--- src/rtl/kernel_window_pkg.sv ---
// Shared defaults, derived coordinate widths and FSM encoding for the
// kernel window block and its coordinate counter.
package kernel_window_pkg;

  localparam int DEF_DATA_WIDTH   = 8;
  localparam int DEF_KERNEL_WIDTH = 3;
  localparam int DEF_IMG_WIDTH    = 854;
  localparam int DEF_IMG_HEIGHT   = 480;
  localparam int DEF_COL_W        = $clog2(DEF_IMG_WIDTH);
  localparam int DEF_ROW_W        = $clog2(DEF_IMG_HEIGHT);

  typedef enum logic {
    PRIME  = 1'b0,
    STREAM = 1'b1
  } kw_state_e;

endpackage

--- src/rtl/kernel_window_pixel_coord_counter.sv ---
// Column/row position of the incoming column stream; flags line wraps and
// pulses frame_done the cycle after the last column of the frame.
module pixel_coord_counter
  import kernel_window_pkg::*;
#(
  parameter int KERNEL_WIDTH = DEF_KERNEL_WIDTH,
  parameter int IMG_WIDTH    = DEF_IMG_WIDTH,
  parameter int IMG_HEIGHT   = DEF_IMG_HEIGHT,
  parameter int COL_W        = DEF_COL_W,
  parameter int ROW_W        = DEF_ROW_W
) (
  input  logic             clk,
  input  logic             rst_n,
  input  logic             advance,
  output logic [COL_W-1:0] col_cnt,
  output logic [ROW_W-1:0] row_cnt,
  output logic             line_wrap,
  output logic             frame_done
);

  localparam logic [COL_W-1:0] COL_LAST  = COL_W'(IMG_WIDTH - 1);
  localparam logic [ROW_W-1:0] ROW_LAST  = ROW_W'(IMG_HEIGHT - 1);
  // The line buffer only emits once full, so every frame starts at row K-1.
  localparam logic [ROW_W-1:0] ROW_FIRST = ROW_W'(KERNEL_WIDTH - 1);

  logic [COL_W-1:0] col_cnt_r;
  logic [ROW_W-1:0] row_cnt_r;
  logic             frame_done_r;
  logic             line_wrap_s;
  logic             frame_end_s;

  // Decode wrap and end-of-frame for the column being accepted now.
  always_comb begin
    line_wrap_s = 1'b0;
    frame_end_s = 1'b0;
    if (advance && (col_cnt_r == COL_LAST)) begin
      line_wrap_s = 1'b1;
      frame_end_s = (row_cnt_r == ROW_LAST);
    end else begin
      line_wrap_s = 1'b0;
      frame_end_s = 1'b0;
    end
  end

  // Column/row mod counters advanced by the accept strobe.
  always_ff @(posedge clk or negedge rst_n) begin
    if (!rst_n) begin
      col_cnt_r <= '0;
      row_cnt_r <= ROW_FIRST;
    end else if (advance) begin
      if (line_wrap_s) begin
        col_cnt_r <= '0;
        row_cnt_r <= frame_end_s ? ROW_FIRST : (row_cnt_r + ROW_W'(1'b1));
      end else begin
        col_cnt_r <= col_cnt_r + COL_W'(1'b1);
      end
    end
  end

  // Single-cycle end-of-frame pulse, independent of downstream readiness.
  always_ff @(posedge clk or negedge rst_n) begin
    if (!rst_n) begin
      frame_done_r <= 1'b0;
    end else begin
      frame_done_r <= frame_end_s;
    end
  end

  assign col_cnt    = col_cnt_r;
  assign row_cnt    = row_cnt_r;
  assign line_wrap  = line_wrap_s;
  assign frame_done = frame_done_r;

endmodule

--- src/rtl/kernel_window.sv ---
// K x K sliding window fed one pixel column per handshake; emits only
// windows lying entirely within one image line band, tagged with coordinates.
module kernel_window
  import kernel_window_pkg::*;
#(
  parameter int DATA_WIDTH   = DEF_DATA_WIDTH,
  parameter int KERNEL_WIDTH = DEF_KERNEL_WIDTH,
  parameter int IMG_WIDTH    = DEF_IMG_WIDTH,
  parameter int IMG_HEIGHT   = DEF_IMG_HEIGHT,
  parameter int COL_W        = $clog2(IMG_WIDTH),
  parameter int ROW_W        = $clog2(IMG_HEIGHT)
) (
  input  logic                                        clk,
  input  logic                                        rst_n,
  input  logic [KERNEL_WIDTH*DATA_WIDTH-1:0]          col_data,
  input  logic                                        col_valid,
  output logic                                        col_ready,
  output logic [KERNEL_WIDTH*KERNEL_WIDTH*DATA_WIDTH-1:0] win_data,
  output logic                                        win_valid,
  input  logic                                        win_ready,
  output logic [COL_W-1:0]                            win_col,
  output logic [ROW_W-1:0]                            win_row,
  output logic                                        frame_done
);

  localparam int K        = KERNEL_WIDTH;
  localparam int ROW_BITS = K * DATA_WIDTH;

  // Row r of the window occupies bits [r*ROW_BITS +: ROW_BITS]; column 0 is lowest.
  logic [K-1:0][ROW_BITS-1:0] win_r;
  logic                       win_valid_r;
  logic [COL_W-1:0]           win_col_r;
  logic [ROW_W-1:0]           win_row_r;
  kw_state_e                  state_r;

  logic                       col_ready_s;
  logic                       accept_s;
  logic                       prime_done_s;
  logic [COL_W-1:0]           col_cnt_s;
  logic [ROW_W-1:0]           row_cnt_s;
  logic                       line_wrap_s;
  logic                       frame_done_s;

  pixel_coord_counter #(
    .KERNEL_WIDTH (KERNEL_WIDTH),
    .IMG_WIDTH    (IMG_WIDTH),
    .IMG_HEIGHT   (IMG_HEIGHT),
    .COL_W        (COL_W),
    .ROW_W        (ROW_W)
  ) u_coord (
    .clk        (clk),
    .rst_n      (rst_n),
    .advance    (accept_s),
    .col_cnt    (col_cnt_s),
    .row_cnt    (row_cnt_s),
    .line_wrap  (line_wrap_s),
    .frame_done (frame_done_s)
  );

  // Single-register pipeline handshake and accept decode.
  always_comb begin
    col_ready_s  = !win_valid_r || win_ready;
    accept_s     = col_valid && col_ready_s;
    prime_done_s = (col_cnt_s == COL_W'(K - 2));
  end

  // Line FSM with registered valid and coordinate outputs.
  always_ff @(posedge clk or negedge rst_n) begin
    if (!rst_n) begin
      state_r     <= PRIME;
      win_valid_r <= 1'b0;
      win_col_r   <= '0;
      win_row_r   <= ROW_W'(K - 1);
    end else if (accept_s) begin
      win_col_r <= col_cnt_s;
      win_row_r <= row_cnt_s;
      case (state_r)
        PRIME: begin
          // An accept here implies the previous window was taken or absent.
          win_valid_r <= 1'b0;
          if (prime_done_s) begin
            state_r <= STREAM;
          end
        end
        STREAM: begin
          win_valid_r <= 1'b1;
          if (line_wrap_s) begin
            state_r <= PRIME;
          end
        end
        default: begin
          win_valid_r <= 1'b0;
          state_r     <= PRIME;
        end
      endcase
    end else if (win_ready) begin
      win_valid_r <= 1'b0;
    end
  end

  // Window shift register: every row moves left, new column enters at K-1.
  always_ff @(posedge clk or negedge rst_n) begin
    if (!rst_n) begin
      win_r <= '0;
    end else if (accept_s) begin
      for (int r = 0; r < K; r++) begin
        win_r[r] <= {col_data[r*DATA_WIDTH +: DATA_WIDTH], win_r[r][ROW_BITS-1:DATA_WIDTH]};
      end
    end
  end

  assign col_ready  = col_ready_s;
  assign win_data   = win_r;
  assign win_valid  = win_valid_r;
  assign win_col    = win_col_r;
  assign win_row    = win_row_r;
  assign frame_done = frame_done_s;

endmodule

--- config.mk ---
export PLATFORM = ihp-sg13g2
export DESIGN_NAME = kernel_window
export DESIGN_NICKNAME = d
export VERILOG_FILES = /design/src/rtl/kernel_window_pkg.sv /design/src/rtl/kernel_window_pixel_coord_counter.sv /design/src/rtl/kernel_window.sv
export SDC_FILE = /design/constraint.sdc
export NUM_CORES = 1
export LEC_CHECK = 0
export BUFFER_PORTS_ARGS = -buffer_cell sg13g2_buf_1
export CORE_MARGIN = 17
export CORE_UTILIZATION = 30
export DETAILED_ROUTE_END_ITERATION = 8
export GPL_ROUTABILITY_DRIVEN = 0
export HOLD_SLACK_MARGIN = 0.15
export MAX_ROUTING_LAYER = Metal4
export PLACE_DENSITY = 0.57
export SLEW_MARGIN = 20
export SYNTH_ARGS = -nofsm -noshare
export SYNTH_HDL_FRONTEND = slang
export SYNTH_SLANG_ARGS = --single-unit
export TNS_END_PERCENT = 20
--- constraint.sdc ---
create_clock -name clk -period 1.8 [get_ports clk]
set_input_delay 0.18 -clock clk [delete_from_list [all_inputs] [get_ports clk]]
set_output_delay 0.18 -clock clk [all_outputs]
set_load 0.01 [all_outputs]
# Yosys cells after proc, flatten, opt, wreduce, memory -nomap -nowiden
# Index checks and enable logic that the tools add are counted.
dict set report word_totals {
  reg_bits 113
  in_bits 28
  out_inout_bits 94
}
dict set report classes {
  addsub 2
  n_eq_ne 3
  n_mux 10
  bitwise 1
  reduce_logical 6
}
# op n
set ops {}
lappend ops {{adder 10 x 1 -> 10 bit, second input constant} 1}
lappend ops {{== test 10 x 1 -> 1 bit, second input constant} 1}
lappend ops {{== test 10 bit, second input constant} 1}
lappend ops {{two-way mux 10 bit} 1}
lappend ops {{adder 9 x 1 -> 9 bit, second input constant} 1}
lappend ops {{== test 9 bit, second input constant} 1}
lappend ops {{two-way mux 9 bit} 1}
lappend ops {{two-way mux 1 bit} 6}
lappend ops {{one-hot mux 1 bit (2 select lines)} 2}
lappend ops {{logical AND 1 bit} 2}
lappend ops {{AND reduction 2 bit} 1}
lappend ops {{nonzero test 2 bit} 1}
lappend ops {{logical NOT 1 bit} 1}
lappend ops {{logical OR 1 bit} 1}
lappend ops {{inverter 1 bit} 1}

# Depth between registers and ports, before layout
# Gate-level depths: netlist of run 1.
dict set report logic_depth {
  ltp_word 7
  ltp_mapped 7
}

# Hierarchy
# A second synthesis of run 1 with hierarchy kept.
dict set report hier_totals {
  hier_cells 309
  area_unflattened_um2 8395.2
}
# mod instances cells_per_inst area_per_inst_um2 seq_area_each_um2
set modules_own_cells {}
lappend modules_own_cells {kernel_window 1 211 6562.7 4556.0}
lappend modules_own_cells {pixel_coord_counter 1 98 1832.5 979.8}

# Worst setup path before layout of run 1
# Ideal clock, no wire load.
dict set report synth_timing {
  path_type {register to register}
  startpoint {register win_valid_r, in the netlist win_valid}
  endpoint {register win_row_r[5], in the netlist win_row[5]}
  setup_ns 0.122
  arrival_time_ns 0.907
  slack_ns 0.771
  stages_incl_launch_ff 7
  n_path_buf 2
  cell_sequence {dfrbpq_1 > nor2b_2 > inv_1 > nand2_1 > buf_8 > buf_8 > mux2_1}
}
dict set report synth_between {
  elab_chain_len 3
}
# item line
set synth_rtl {}
lappend synth_rtl {{start: declaration} kernel_window.sv:31} ;# logic win_valid_r;
lappend synth_rtl {{start signal: assignment} kernel_window.sv:71} ;# win_valid_r <= 1'b0;
lappend synth_rtl {{start signal: assignment} kernel_window.sv:80} ;# win_valid_r <= 1'b0;
lappend synth_rtl {{start signal: assignment} kernel_window.sv:86} ;# win_valid_r <= 1'b1;
lappend synth_rtl {{logical NOT 1 bit} kernel_window.sv:62} ;# col_ready_s = !win_valid_r || win_ready;
lappend synth_rtl {{logical OR 1 bit} kernel_window.sv:62}
lappend synth_rtl {{via col_ready} kernel_window.sv:17} ;# output logic col_ready,
lappend synth_rtl {{logical AND 1 bit} kernel_window.sv:63} ;# accept_s = col_valid && col_ready_s;
lappend synth_rtl {{end signal: assignment} kernel_window.sv:73} ;# win_row_r <= ROW_W'(K - 1);
lappend synth_rtl {{end signal: assignment} kernel_window.sv:76} ;# win_row_r <= row_cnt_s;
lappend synth_rtl {{end: declaration} kernel_window.sv:33} ;# logic [ROW_W-1:0] win_row_r;
# The timed path passes the listed nets, and every way through them passes these cells.
# A chain may end at the register's enable or synchronous reset.

# Worst setup path after layout of run 1
dict set report layout_timing {
  startpoint {input port win_ready}
  endpoint {register win_r, in the netlist win_data[7]}
}
dict set report layout_between {
  elab_chain_len 2
}
# item line
set layout_rtl {}
lappend layout_rtl {{start: declaration} kernel_window.sv:20} ;# input logic win_ready,
lappend layout_rtl {{logical OR 1 bit} kernel_window.sv:62}
lappend layout_rtl {{logical AND 1 bit} kernel_window.sv:63}
lappend layout_rtl {{end signal: indexed assignment} kernel_window.sv:107} ;# win_r[r] <= {col_data[r*DATA_WIDTH +: DATA_WIDTH], win_r[r][ROW_BITS-1:DATA_WIDTH]};
lappend layout_rtl {{end: declaration} kernel_window.sv:30} ;# logic [K-1:0][ROW_BITS-1:0] win_r;
# Every way passes these cells.

==> metrics.md, run 1 <==
| Metric | Value |
|---|---|
| Area grow syn2layout | 35.8% |
| Synthesized flop and latch total | 113 |
| Min-Delay Path Class | in -> async |
| Critical path class | in -> reg |
| Worst path cell trace | dlygate4sd3_1 > buf_1 > nor2b_2 > inv_1 > nand2_1 > buf_8 > buf_1 > mux2_1 |
| Routed Antenna Nets | 0 |
| First-pass GRT wire length | 25.4 mm |
| Final setup fails | 0 |
| Final hold violation count | 0 |
| Buf/Inv on CP | 5 |
| Final worst slack | 359 ps |
| Port bufs | 121 |
| RSZ-0062 raised after global routing | no |
| Die area | 40300 um2 |
| Req. time, crit path | 2060 ps |
| R2R setup slack | 380 ps |
| DP Worst Slack | 343 ps |
| Cells after Synth | 310 |
| Status | finished, violations left |
| Die W | 201 um |
| Vias after detailed routing | 3147 |
| Sink Count | 113 |
| Max-Cap Viols | 0 |
| Slowest stage cell on the critical path | dlygate4sd3_1 |
| Core ar. | 27000 um2 |
| GRT Resource Usage Total | 7.83% |
| CP startpoint kind | input port |
| DRT Pass-1 Iters | 4 |
| Arr. time, crit path | 1700 ps |
| N_diodes | 0 |
| Avg Synthesized Cell Area | 26.9 um2 |
| Failing checks | fanout limit |
| Largest net degree at the start of global routing | 17 |
| Layout cell share with drive strength beyond 1 | 10.5% |
| Initial core utilization | 30.9% |
| Root Buffer Master | buf_8 |
| Clock Latency Late Sink | 380 ps |
| Mapped cell area | 8340 um2 |
| CTS tree | done |
| Most common cell on crit path | buf_1 |
| CP peak stage delay | 370 ps |
| Vias in the first global route | 3482 |
| Worst setup EP type | flop |
| Total grt overflow | 0 |
| Final Critical Period | 1440 ps |
| Critical Path Fanout Max | 8 |
| Standard-cell rows | 43 |
| CTS clk-pin slew, worst paths | 20 ps |
| # fillers | 1583 |
| Pins over their fanout limit | 1 |
| Tap cells | 0 |
| Die height | 201 um |
| Residual DRC | 0 |
| Max Freq | 694 MHz |
| Wire per inst | 30.3 um |
| CTS Buffer Depth | 3 |
| Non-filler instance count after layout | 550 |
| Final period util | 80.1% |
| Top-level port count | 122 |
| Hpwl dp | 12.1 mm |
| PwrDens | 787 nW/um2 |
| Worst Skew | 17.5 ps |
| Initial antenna violation count | 0 |
| Peak VDD IR | 0.00475 V |
| Warnings, synthesis | 1 |
| Worst slew pin tran | 475 ps |
| P_leak | 1070 nW |
| Cts bufs inserted | 49 |
| Post-route setup TNS | 0 ps |
| H-tree levels | 5 |
| Seq/Total Area, Yosys | 66.4% |
| Slew Viols, Final | 0 |
| Vias per inst | 5.72 |
| Initial DRC count | 112 |
| Worst slew margin relative to its limit | 81.1% |
| Family with the most delay on the worst path | buffers and inverters |
| Cell Count Post-Placement | 460 |
| Nets | 565 |
| Yosys cell types | 23 |
| Detailed Route WL | 16.7 mm |
| Post-Syn Nets | 338 |
[what timing repair did]
action / in CTS / in global routing
resized for setup: 0 / 0
setup buffers: 0 / 0
endpoints found under the hold margin: 29 / 0
hold buffers: 26 / 0
[flip-flops by register name (all words and copies together) (netlist names)]
| signal | cells |
|---|---|
| state_r | 1 |
| win_valid | 1 |
| u_coord.col_cnt | 10 |
| win_col | 10 |
| win_data | 72 |
| win_row | 9 |
| u_coord.row_cnt | 9 |
| u_coord.frame_done | 1 |
[layer usage]
layer	part of all wire, %	GRT usage, %	wire length [um]	vias to the layer above
Metal1	-	-	-	1668
Metal2	51	13.5	8560	1456
Metal3	48	9.50	8060	23
Metal4	0.41	0	68	0
Metal5	0	-	0	-
[final cells by class]
type / instances / area (um2) / area share, %
clock buffers: 49 / 1500 / 13.3
multi-input cells: 173 / 2500 / 22.1
repair buffers: 191 / 1650 / 14.6
inverters: 9 / 49.0 / 0.433
clock inverters: 15 / 81.6 / 0.721
flip-flops and latches: 113 / 5540 / 48.9
[synthesized netlist by cell type]
| master | count | area share [%] |
|---|---|---|
| dfrbpq_1 | 113 | 66 |
| mux2_1 | 90 | 20 |
| nand2_1 | 11 | 0.96 |
| o21ai_1 | 10 | 1.1 |
| inv_1 | 9 | 0.59 |
| buf_8 | 8 | 2.3 |
| nor2_1 | 8 | 0.70 |
| buf_2 | 7 | 0.76 |
| nand3_1 | 7 | 0.76 |
| nand4_1 | 7 | 0.91 |
| xnor2_1 | 6 | 1.0 |
| xor2_1 | 6 | 1.0 |
| a21oi_1 | 4 | 0.44 |
| and4_1 | 4 | 0.70 |
| and2_1 | 3 | 0.33 |
| and3_1 | 3 | 0.46 |
| nor2b_1 | 3 | 0.33 |
| nor3_1 | 3 | 0.33 |
| a21o_1 | 2 | 0.30 |
| nor4_1 | 2 | 0.26 |
| nor4_2 | 2 | 0.52 |
| nand2b_1 | 1 | 0.11 |
| nor2b_2 | 1 | 0.15 |
[power by group]
group | total, mW | internal (mW) | switching [mW]
logic | 0.913 | 0.477 | 0.436
registers | 4.33 | 4.06 | 0.265
clock network | 3.68 | 2.65 | 1.02
[placed cells by master, fill, tap and decap left out, types with 3 or more instances in the layout]
cell type and instances:
o21ai_1 10, nand2_1 11, dfrbpq_1 113, and2_1 3, xor2_1 6, buf_2 4
nand3_1 7, nor3_1 3, xnor2_1 6, and4_1 4, inv_1 24, buf_8 34
and3_1 3, a21oi_1 4, buf_16 16, dlygate4sd3_1 26, nor2b_1 3, nand4_1 7
nor2_1 8, buf_1 159, mux2_1 90
[per-stage QoR]
stage	hold slack (ps)	utilization (%)	area, um2	power (mW)
after floorplan	269	-	8340	4.78
after global placement	273	34.5	9320	5.24
after detailed placement	275	34.5	9320	5.25
after CTS	245	42.0	11300	8.98
after global routing	230	42.0	11300	9.26
final	245	42.0	11300	8.92
[worst paths after layout]
path	start	to	cells after the start
min	rst_n	win_data[41]	2
max	win_ready	win_data[7]	8
max reg2reg	win_valid	win_data[7]	6
max in group asynchronous	rst_n	win_data[21]	3
min reg2reg	win_col[9]	win_col[9]	2
min in group clk	win_col[9]	win_col[9]	2
[worst register-to-register path, stage by stage (launching register included)]
cell	delay [ps]
dfrbpq_1	180
nor2b_2	200
inv_1	140
nand2_1	200
buf_8	140
buf_1	230
mux2_1	220
[kinds of logic after synthesis]
family / count (synthesis) / share of synthesized area, %
buffers and inverters: 24 / 3.61
DFF: 113 / 66.4
and+or+nand+nor: 55 / 6.51
muxes: 90 / 19.6
xor gates and xnor gates: 12 / 2.09
AOI/OAI and AO/OA: 16 / 1.83
No activity file was read; power rests on OpenSTA's default activity.
==> inputs of run 2 (changes only) <==
ABC_AREA = 1   (was unset)
PLACE_DENSITY = 0.59   (was 0.57)
clock period = 1.3 ns   (was 1.8 ns; I/O delays follow)
==> metrics.md, run 2 <==
| Metric | Value |
|---|---|
| Reg2reg path depth | 5 (was 6) |
| Final period util | 90.7% |
| Core ar. | 26800 um2 (was 27000 um2) |
| P_leak | 1040 nW (was 1070 nW) |
| Area fraction of the dominant cell type after synthesis | 67.3% (was 66.4%) |
| Avg Synthesized Cell Area | 19.7 um2 (was 26.9 um2) |
| CTS Buffer Depth | 3 (unchanged) |
| Warnings, synthesis | 1 (unchanged) |
| Metal3 wire length | 7.43 mm (was 8.06 mm) |
| Final Critical Period | 1180 ps |
| Slowest stage cell on the critical path | dlygate4sd3_1 (unchanged) |
| Failing checks | fanout limit (unchanged) |
| Internal Power | 9.65 mW (was 7.20 mW) |
| Detailed Route WL | 17.0 mm (was 16.7 mm) |
| Largest cells by area after synthesis | dfrbpq_1 67%, mux2_1 5.7%, a21oi_1 5.1% (was dfrbpq_1 66%, mux2_1 20%, buf_8 2.3%) |
| Wire per inst | 25.5 um (was 30.3 um) |
| Slew Viols, Final | 0 (unchanged) |
| Largest area contributor in the netlist | dfrbpq_1 (unchanged) |
| Sequential Power Share | 47.8% (was 48.5%) |
| Clk pwr share | 42.5% (was 41.2%) |
| Die W | 200 um (was 201 um) |
| Post-Syn Nets | 445 (was 338) |
| Area grow syn2layout | 39.8% (was 35.8%) |
| Comb power frac | 9.8% (was 10.2%) |
| Layout cell share with drive strength beyond 1 | 11.2% (was 10.5%) |
| Sw Share | 19.6% (was 19.3%) |
| Worst Hold End | win_col[4] |
| Routed Antenna Nets | 0 (unchanged) |
| Cts bufs inserted | 49 (unchanged) |
| CP startpoint kind | input port (unchanged) |
| Most frequent cell after synthesis | dfrbpq_1 (unchanged) |
| Total grt overflow | 0 (unchanged) |
| Synthesized flop and latch total | 113 (unchanged) |
| Sw power | 2.35 mW (was 1.72 mW) |
| Critical path class | in -> reg (unchanged) |
| Mapped cell area | 8230 um2 (was 8340 um2) |
| Die height | 200 um (was 201 um) |
| Hold buffer count at cts | 26 (unchanged) |
| Sink Count | 113 (unchanged) |
| Metal2 Wirelength | 9.54 mm (was 8.56 mm) |
| Most used DFF post-synth | dfrbpq_1 (unchanged) |
| Vias in the first global route | 3848 (was 3482) |
| CP peak stage delay | 340 ps (was 370 ps) |
| DRT Pass-1 Iters | 4 (unchanged) |
| R2R setup slack | 130 ps (was 380 ps) |
| Port bufs | 121 (unchanged) |
| Req. time, crit path | 1550 ps (was 2060 ps) |
| Status | finished, violations left (unchanged) |
| Arr. time, crit path | 1430 ps (was 1700 ps) |
| Worst slew margin relative to its limit | 84.2% (was 81.1%) |
| Residual DRC | 0 (unchanged) |
| Worst slew pin tran | 396 ps (was 475 ps) |
| Routed length on Metal4 | 68 um (unchanged) |
| Standard-cell rows | 43 (unchanged) |
| Final hold violation count | 0 (unchanged) |
| Vias per inst | 5.30 (was 5.72) |
| GRT Resource Usage Total | 8.19% (was 7.83%) |
| First-pass GRT wire length | 26.6 mm (was 25.4 mm) |
| Cells after Synth | 417 (was 310) |
| Peak VDD IR | 0.0135 V (was 0.00475 V) |
| Pins over their fanout limit | 1 (unchanged) |
| Most frequent cells in the layout | 159 x buf_1, 113 x dfrbpq_1, 62 x inv_1, 51 x nor2_1, 50 x nand2_1 (was 159 x buf_1, 113 x dfrbpq_1, 90 x mux2_1, 34 x buf_8, 26 x dlygate4sd3_1) |
| Initial antenna violation count | 0 (unchanged) |
| Seq/Total Area, Yosys | 67.3% (was 66.4%) |
| Initial core utilization | 30.7% (was 30.9%) |
| H-tree levels | 5 (unchanged) |
| Largest net degree at the start of global routing | 17 (unchanged) |
| Depth of the worst hold-timing path | 5 |
| Die area | 39900 um2 (was 40300 um2) |
| Critical Path Fanout Max | 8 (unchanged) |
| Power, Total | 12.0 mW (was 8.92 mW) |
| Most common cell on crit path | buf_1 (unchanged) |
| Nets | 682 (was 565) |
| Initial DRC count | 108 (was 112) |
| # fillers | 1621 (was 1583) |
| Max reg flops | 72 (unchanged) |
| Cell Count Post-Placement | 577 (was 460) |
| Post-CTS Resized | 0 (unchanged) |
| Crit. Startpoint | col_valid (was win_ready) |
| Worst setup EP type | flop (unchanged) |
| PwrDens | 1040 nW/um2 (was 787 nW/um2) |
| Non-filler instance count after layout | 667 (was 550) |
| Commonest non-fill, non-tap cell in the layout | buf_1 (unchanged) |
| Post-route setup TNS | 0 ps (unchanged) |
| Worst r2r src | win_valid (unchanged) |
| N_diodes | 0 (unchanged) |
| RR Endpoint | win_data[24] (was win_data[7]) |
| Hpwl dp | 12.6 mm (was 12.1 mm) |
| Max-Cap Viols | 0 (unchanged) |
| Worst Skew | 3.39 ps (was 17.5 ps) |
| Vias after detailed routing | 3532 (was 3147) |
| CTS clk-pin slew, worst paths | 20 ps (about the same) |
| Commonest cells in the synthesized netlist | 113 x dfrbpq_1, 51 x nor2_1, 50 x nand2_1 (was 113 x dfrbpq_1, 90 x mux2_1, 11 x nand2_1) |
| Min-Delay Path Class | in -> reg (was in -> async) |
| Final setup fails | 0 (unchanged) |
| Tap cells | 0 (unchanged) |
| Max Freq | 848 MHz |
| Root Buffer Master | buf_8 (unchanged) |
| Clock Latency Late Sink | 370 ps (was 380 ps) |
| Hold_sp | win_ready |
| Yosys cell types | 24 (was 23) |
| Post-CTS setup buffers | 0 (unchanged) |
| Worst path cell trace | dlygate4sd3_1 > buf_1 > inv_1 > a21oi_2 > buf_8 > buf_1 > buf_1 > mux2_1 (was dlygate4sd3_1 > buf_1 > nor2b_2 > inv_1 > nand2_1 > buf_8 > buf_1 > mux2_1) |
| RSZ-0062 raised after global routing | no (unchanged) |
| CTS tree | done (unchanged) |
| Top-level port count | 122 (unchanged) |
## run 2: per-stage QoR
step	util, %	cell area, um2	worst slack [ps]	hold slack, ps
5_1_grt	42.9	11500	30.1	257
3_3_place_gp	35.4	9500	132	282
2_1_floorplan	-	8230	384	227
4_1_cts	42.9	11500	120	202
6_report	42.9	11500	121	206
3_5_place_dp	35.4	9500	97.0	284
## run 2: cell families after synthesis
| logic type | synth area share, % |
|---|---|
| AO/OA/AOI/OAI | 8.97 |
| AND/OR/NAND/NOR | 11.5 |
| flip-flops | 67.3 |
| XOR/XNOR | 1.06 |
| buffers and inverters | 5.49 |
| multiplexers | 5.73 |
## run 2: final cells by class
class / count / area [um2] / area share [%]
Sequential cell: 113 / 5540 / 48.1
Multi-Input combinational cell: 235 / 2240 / 19.5
Timing Repair Buffer: 204 / 1860 / 16.1
Clock buffer: 49 / 1500 / 13.1
Inverter: 51 / 285 / 2.48
Clock inverter: 15 / 81.6 / 0.710
## run 2: metal layers
| metal | part of all wire [%] | global-route usage (%) |
|---|---|---|
| Metal5 | 0 | - |
| Metal4 | 0.40 | 0 |
| Metal3 | 44 | 9.33 |
| Metal2 | 56 | 14.9 |
## run 2: worst max path at each step
stage                     slack [ps]            endpoint  depth (start not counted)
after floorplan                  380  u_coord.row_cnt[7]                          7
after global routing              30  u_coord.row_cnt[8]                          7
after global placement           130        win_data[16]                          8
after detailed placement         100        win_data[24]                          7
final                            120        win_data[24]                          8
after CTS                        120         win_data[9]                          6
## run 2: power groups by stage
stage	sequential, mW	clock (mW)	combinational, mW
floorplan	5.79	0	0.490
global placement	5.74	0	1.13
detailed placement	5.77	0	1.15
CTS	5.74	5.16	1.20
global route	5.80	5.36	1.31
finish	5.73	5.09	1.17
## run 2: critical path: cells and delay by family
kind            cells  cell delay (ps)
compound gates      1              200
buf+inv             6              910
mux                 1              190
==> inputs of run 3 (changes only) <==
PLACE_DENSITY = 0.63   (was 0.59)
==> metrics.md, run 3 (synthesized netlist as in run 2, its figures left out) <==
| Metric | Value |
|---|---|
| Worst Skew | 16.4 ps (was 3.39 ps) |
| Top-level port count | 122 (unchanged) |
| Wire per inst | 25.3 um (was 25.5 um) |
| Req. time, crit path | 1530 ps (was 1550 ps) |
| Final setup fails | 0 (unchanged) |
| Critical path class | in -> reg (unchanged) |
| Sw Share | 19.5% (was 19.6%) |
| Max Freq | 910 MHz (was 848 MHz) |
| Commonest non-fill, non-tap cell in the layout | buf_1 (unchanged) |
| Initial antenna violation count | 0 (unchanged) |
| CTS Buffer Depth | 3 (unchanged) |
| Final period util | 84.5% (was 90.7%) |
| Detailed Route WL | 16.8 mm (was 17.0 mm) |
| Hpwl dp | 12.3 mm (was 12.6 mm) |
| Final worst slack | 201 ps (was 121 ps) |
| Clock Latency Late Sink | 370 ps (about the same) |
| R2R setup slack | 200 ps (was 130 ps) |
| Final hold violation count | 0 (unchanged) |
| Failing checks | fanout limit (unchanged) |
| Die W | 200 um (unchanged) |
| Max-Cap Viols | 0 (unchanged) |
| DRT Pass-1 Iters | 4 (unchanged) |
| Most frequent cells in the layout | 162 x buf_1, 113 x dfrbpq_1, 62 x inv_1, 51 x nor2_1, 50 x nand2_1 (was 159 x buf_1, 113 x dfrbpq_1, 62 x inv_1, 51 x nor2_1, 50 x nand2_1) |
| Initial DRC count | 108 (unchanged) |
| Status | finished, violations left (unchanged) |
| Slowest stage cell on the critical path | dlygate4sd3_1 (unchanged) |
| Nets | 680 (was 682) |
| Largest net degree at the start of global routing | 17 (unchanged) |
| Final Critical Period | 1100 ps (was 1180 ps) |
| Routed Antenna Nets | 0 (unchanged) |
| Root Buffer Master | buf_8 (unchanged) |
| Vias after detailed routing | 3597 (was 3532) |
| Cts bufs inserted | 49 (unchanged) |
| Fin area | 11400 um2 (was 11500 um2) |
| CP startpoint kind | input port (unchanged) |
| First-pass GRT wire length | 25.9 mm (was 26.6 mm) |
| Min-Delay Path Class | in -> async (was in -> reg) |
| Worst setup EP type | flop (unchanged) |
| Buf/Inv on CP | 7 (was 6) |
| Worst hold slack | 168 ps (was 206 ps) |
| Placed cell area | 9390 um2 (was 9500 um2) |
| RSZ-0062 raised after global routing | no (unchanged) |
| Residual DRC | 0 (unchanged) |
| Port bufs | 121 (unchanged) |
| Sequential Power Share | 47.8% (about the same) |
| Pins over their fanout limit | 1 (unchanged) |
| N_diodes | 0 (unchanged) |
| Post-route setup TNS | 0 ps (unchanged) |
| Family with the most delay on the worst path | buffers and inverters (unchanged) |
| PwrDens | 1050 nW/um2 (was 1040 nW/um2) |
| CTS clk-pin slew, worst paths | 20 ps (about the same) |
| DP Worst Slack | 75.1 ps (was 97.0 ps) |
| Clk pwr share | 42.5% (about the same) |
| Worst slew margin relative to its limit | 89.4% (was 84.2%) |
| Area grow syn2layout | 38.8% (was 39.8%) |
| Tap cells | 0 (unchanged) |
| Comb power frac | 9.7% (was 9.8%) |
| Sw power | 2.34 mW (was 2.35 mW) |
| Worst path cell trace | dlygate4sd3_1 > buf_1 > inv_1 > a21oi_2 > buf_8 > buf_2 > buf_1 > buf_1 > nand2_1 > o21ai_1 (was dlygate4sd3_1 > buf_1 > inv_1 > a21oi_2 > buf_8 > buf_1 > buf_1 > mux2_1) |
| Max reg flops | 72 (unchanged) |
| Arr. time, crit path | 1330 ps (was 1430 ps) |
| CP peak stage delay | 340 ps (about the same) |
| Critical Path Fanout Max | 8 (unchanged) |
| Internal Power | 9.63 mW (was 9.65 mW) |
| Total grt overflow | 0 (unchanged) |
| H-tree levels | 5 (unchanged) |
| Worst slew pin tran | 267 ps (was 396 ps) |
| Most common cell on crit path | buf_1 (unchanged) |
| Standard-cell rows | 43 (unchanged) |
| Vias in the first global route | 3876 (was 3848) |
| CTS tree | done (unchanged) |
| GRT Resource Usage Total | 7.96% (was 8.19%) |
| Slew Viols, Final | 0 (unchanged) |
| Core ar. | 26800 um2 (unchanged) |
| Peak VDD IR | 0.00883 V (was 0.0135 V) |
| Layout cell share with drive strength beyond 1 | 10.5% (was 11.2%) |
| Power, Total | 12.0 mW (about the same) |
| Die height | 200 um (unchanged) |
| Sink Count | 113 (unchanged) |
| Initial core utilization | 30.7% (unchanged) |
| Die area | 39900 um2 (unchanged) |
| P_leak | 1060 nW (was 1040 nW) |
| Vias per inst | 5.41 (was 5.30) |
[run 3: changes by cell type in the layout (fill, tap and decap cells not counted)]
cell	previous run	this run
buf_8	40	36
buf_1	159	162
buf_2	11	10
[run 3: what timing repair did]
action                                  4_1_cts  5_1_grt
gates resized for setup                       0        0
hold buffers                                 26        0
endpoints found under the setup margin        0        4
setup buffers                                 0        1
endpoints found under the hold margin        26        0
[run 3: power by group through the flow]
stage | combinational [mW] | clock [mW] | sequential [mW]
3_3_place_gp | 1.10 | 0 | 5.74
2_1_floorplan | 0.490 | 0 | 5.79
3_5_place_dp | 1.12 | 0 | 5.76
4_1_cts | 1.18 | 5.15 | 5.74
6_report | 1.16 | 5.09 | 5.73
5_1_grt | 1.30 | 5.34 | 5.79
[run 3: worst paths after layout]
check / from / endpoint / cells after the start
max in group asynchronous: rst_n / win_data[54] / 3
min reg2reg: win_data[22] / win_data[14] / 2
min: rst_n / state_r / 1
max: col_valid / win_data[42] / 10
min in group clk: win_ready / win_col[4] / 6
max reg2reg: u_coord.col_cnt[5] / u_coord.row_cnt[7] / 10
[run 3: stage by stage]
stage	utilization (%)	cells
floorplan	-	417
global placement	35.0	574
detailed placement	35.0	574
CTS	42.5	664
global route	42.6	665
finish	42.6	665
[run 3: final cells by class]
class	instances	area, um2
Clock buffer	49	1500
Sequential cell	113	5540
Timing Repair Buffer	202	1780
Fill cell	1581	15400
Clock inverter	15	81.6
Inverter	51	285
Multi-Input combinational cell	235	2240
[run 3: worst register-to-register path: cells and delay by family, from the launching register on]
kind / cells / stage delay (ps)
buf+inv: 2 / 180
flops: 1 / 200
simple gates: 8 / 580
[run 3: metal layers]
| metal | global-route usage [%] | part of all wire (%) | up-vias | routed length, um |
|---|---|---|---|---|
| Metal1 | - | - | 1923 | - |
| Metal3 | 9.00 | 44 | 40 | 7370 |
| Metal2 | 14.4 | 55 | 1634 | 9220 |
| Metal4 | 0.135 | 1.4 | 0 | 236 |
| Metal5 | - | 0 | - | 0 |
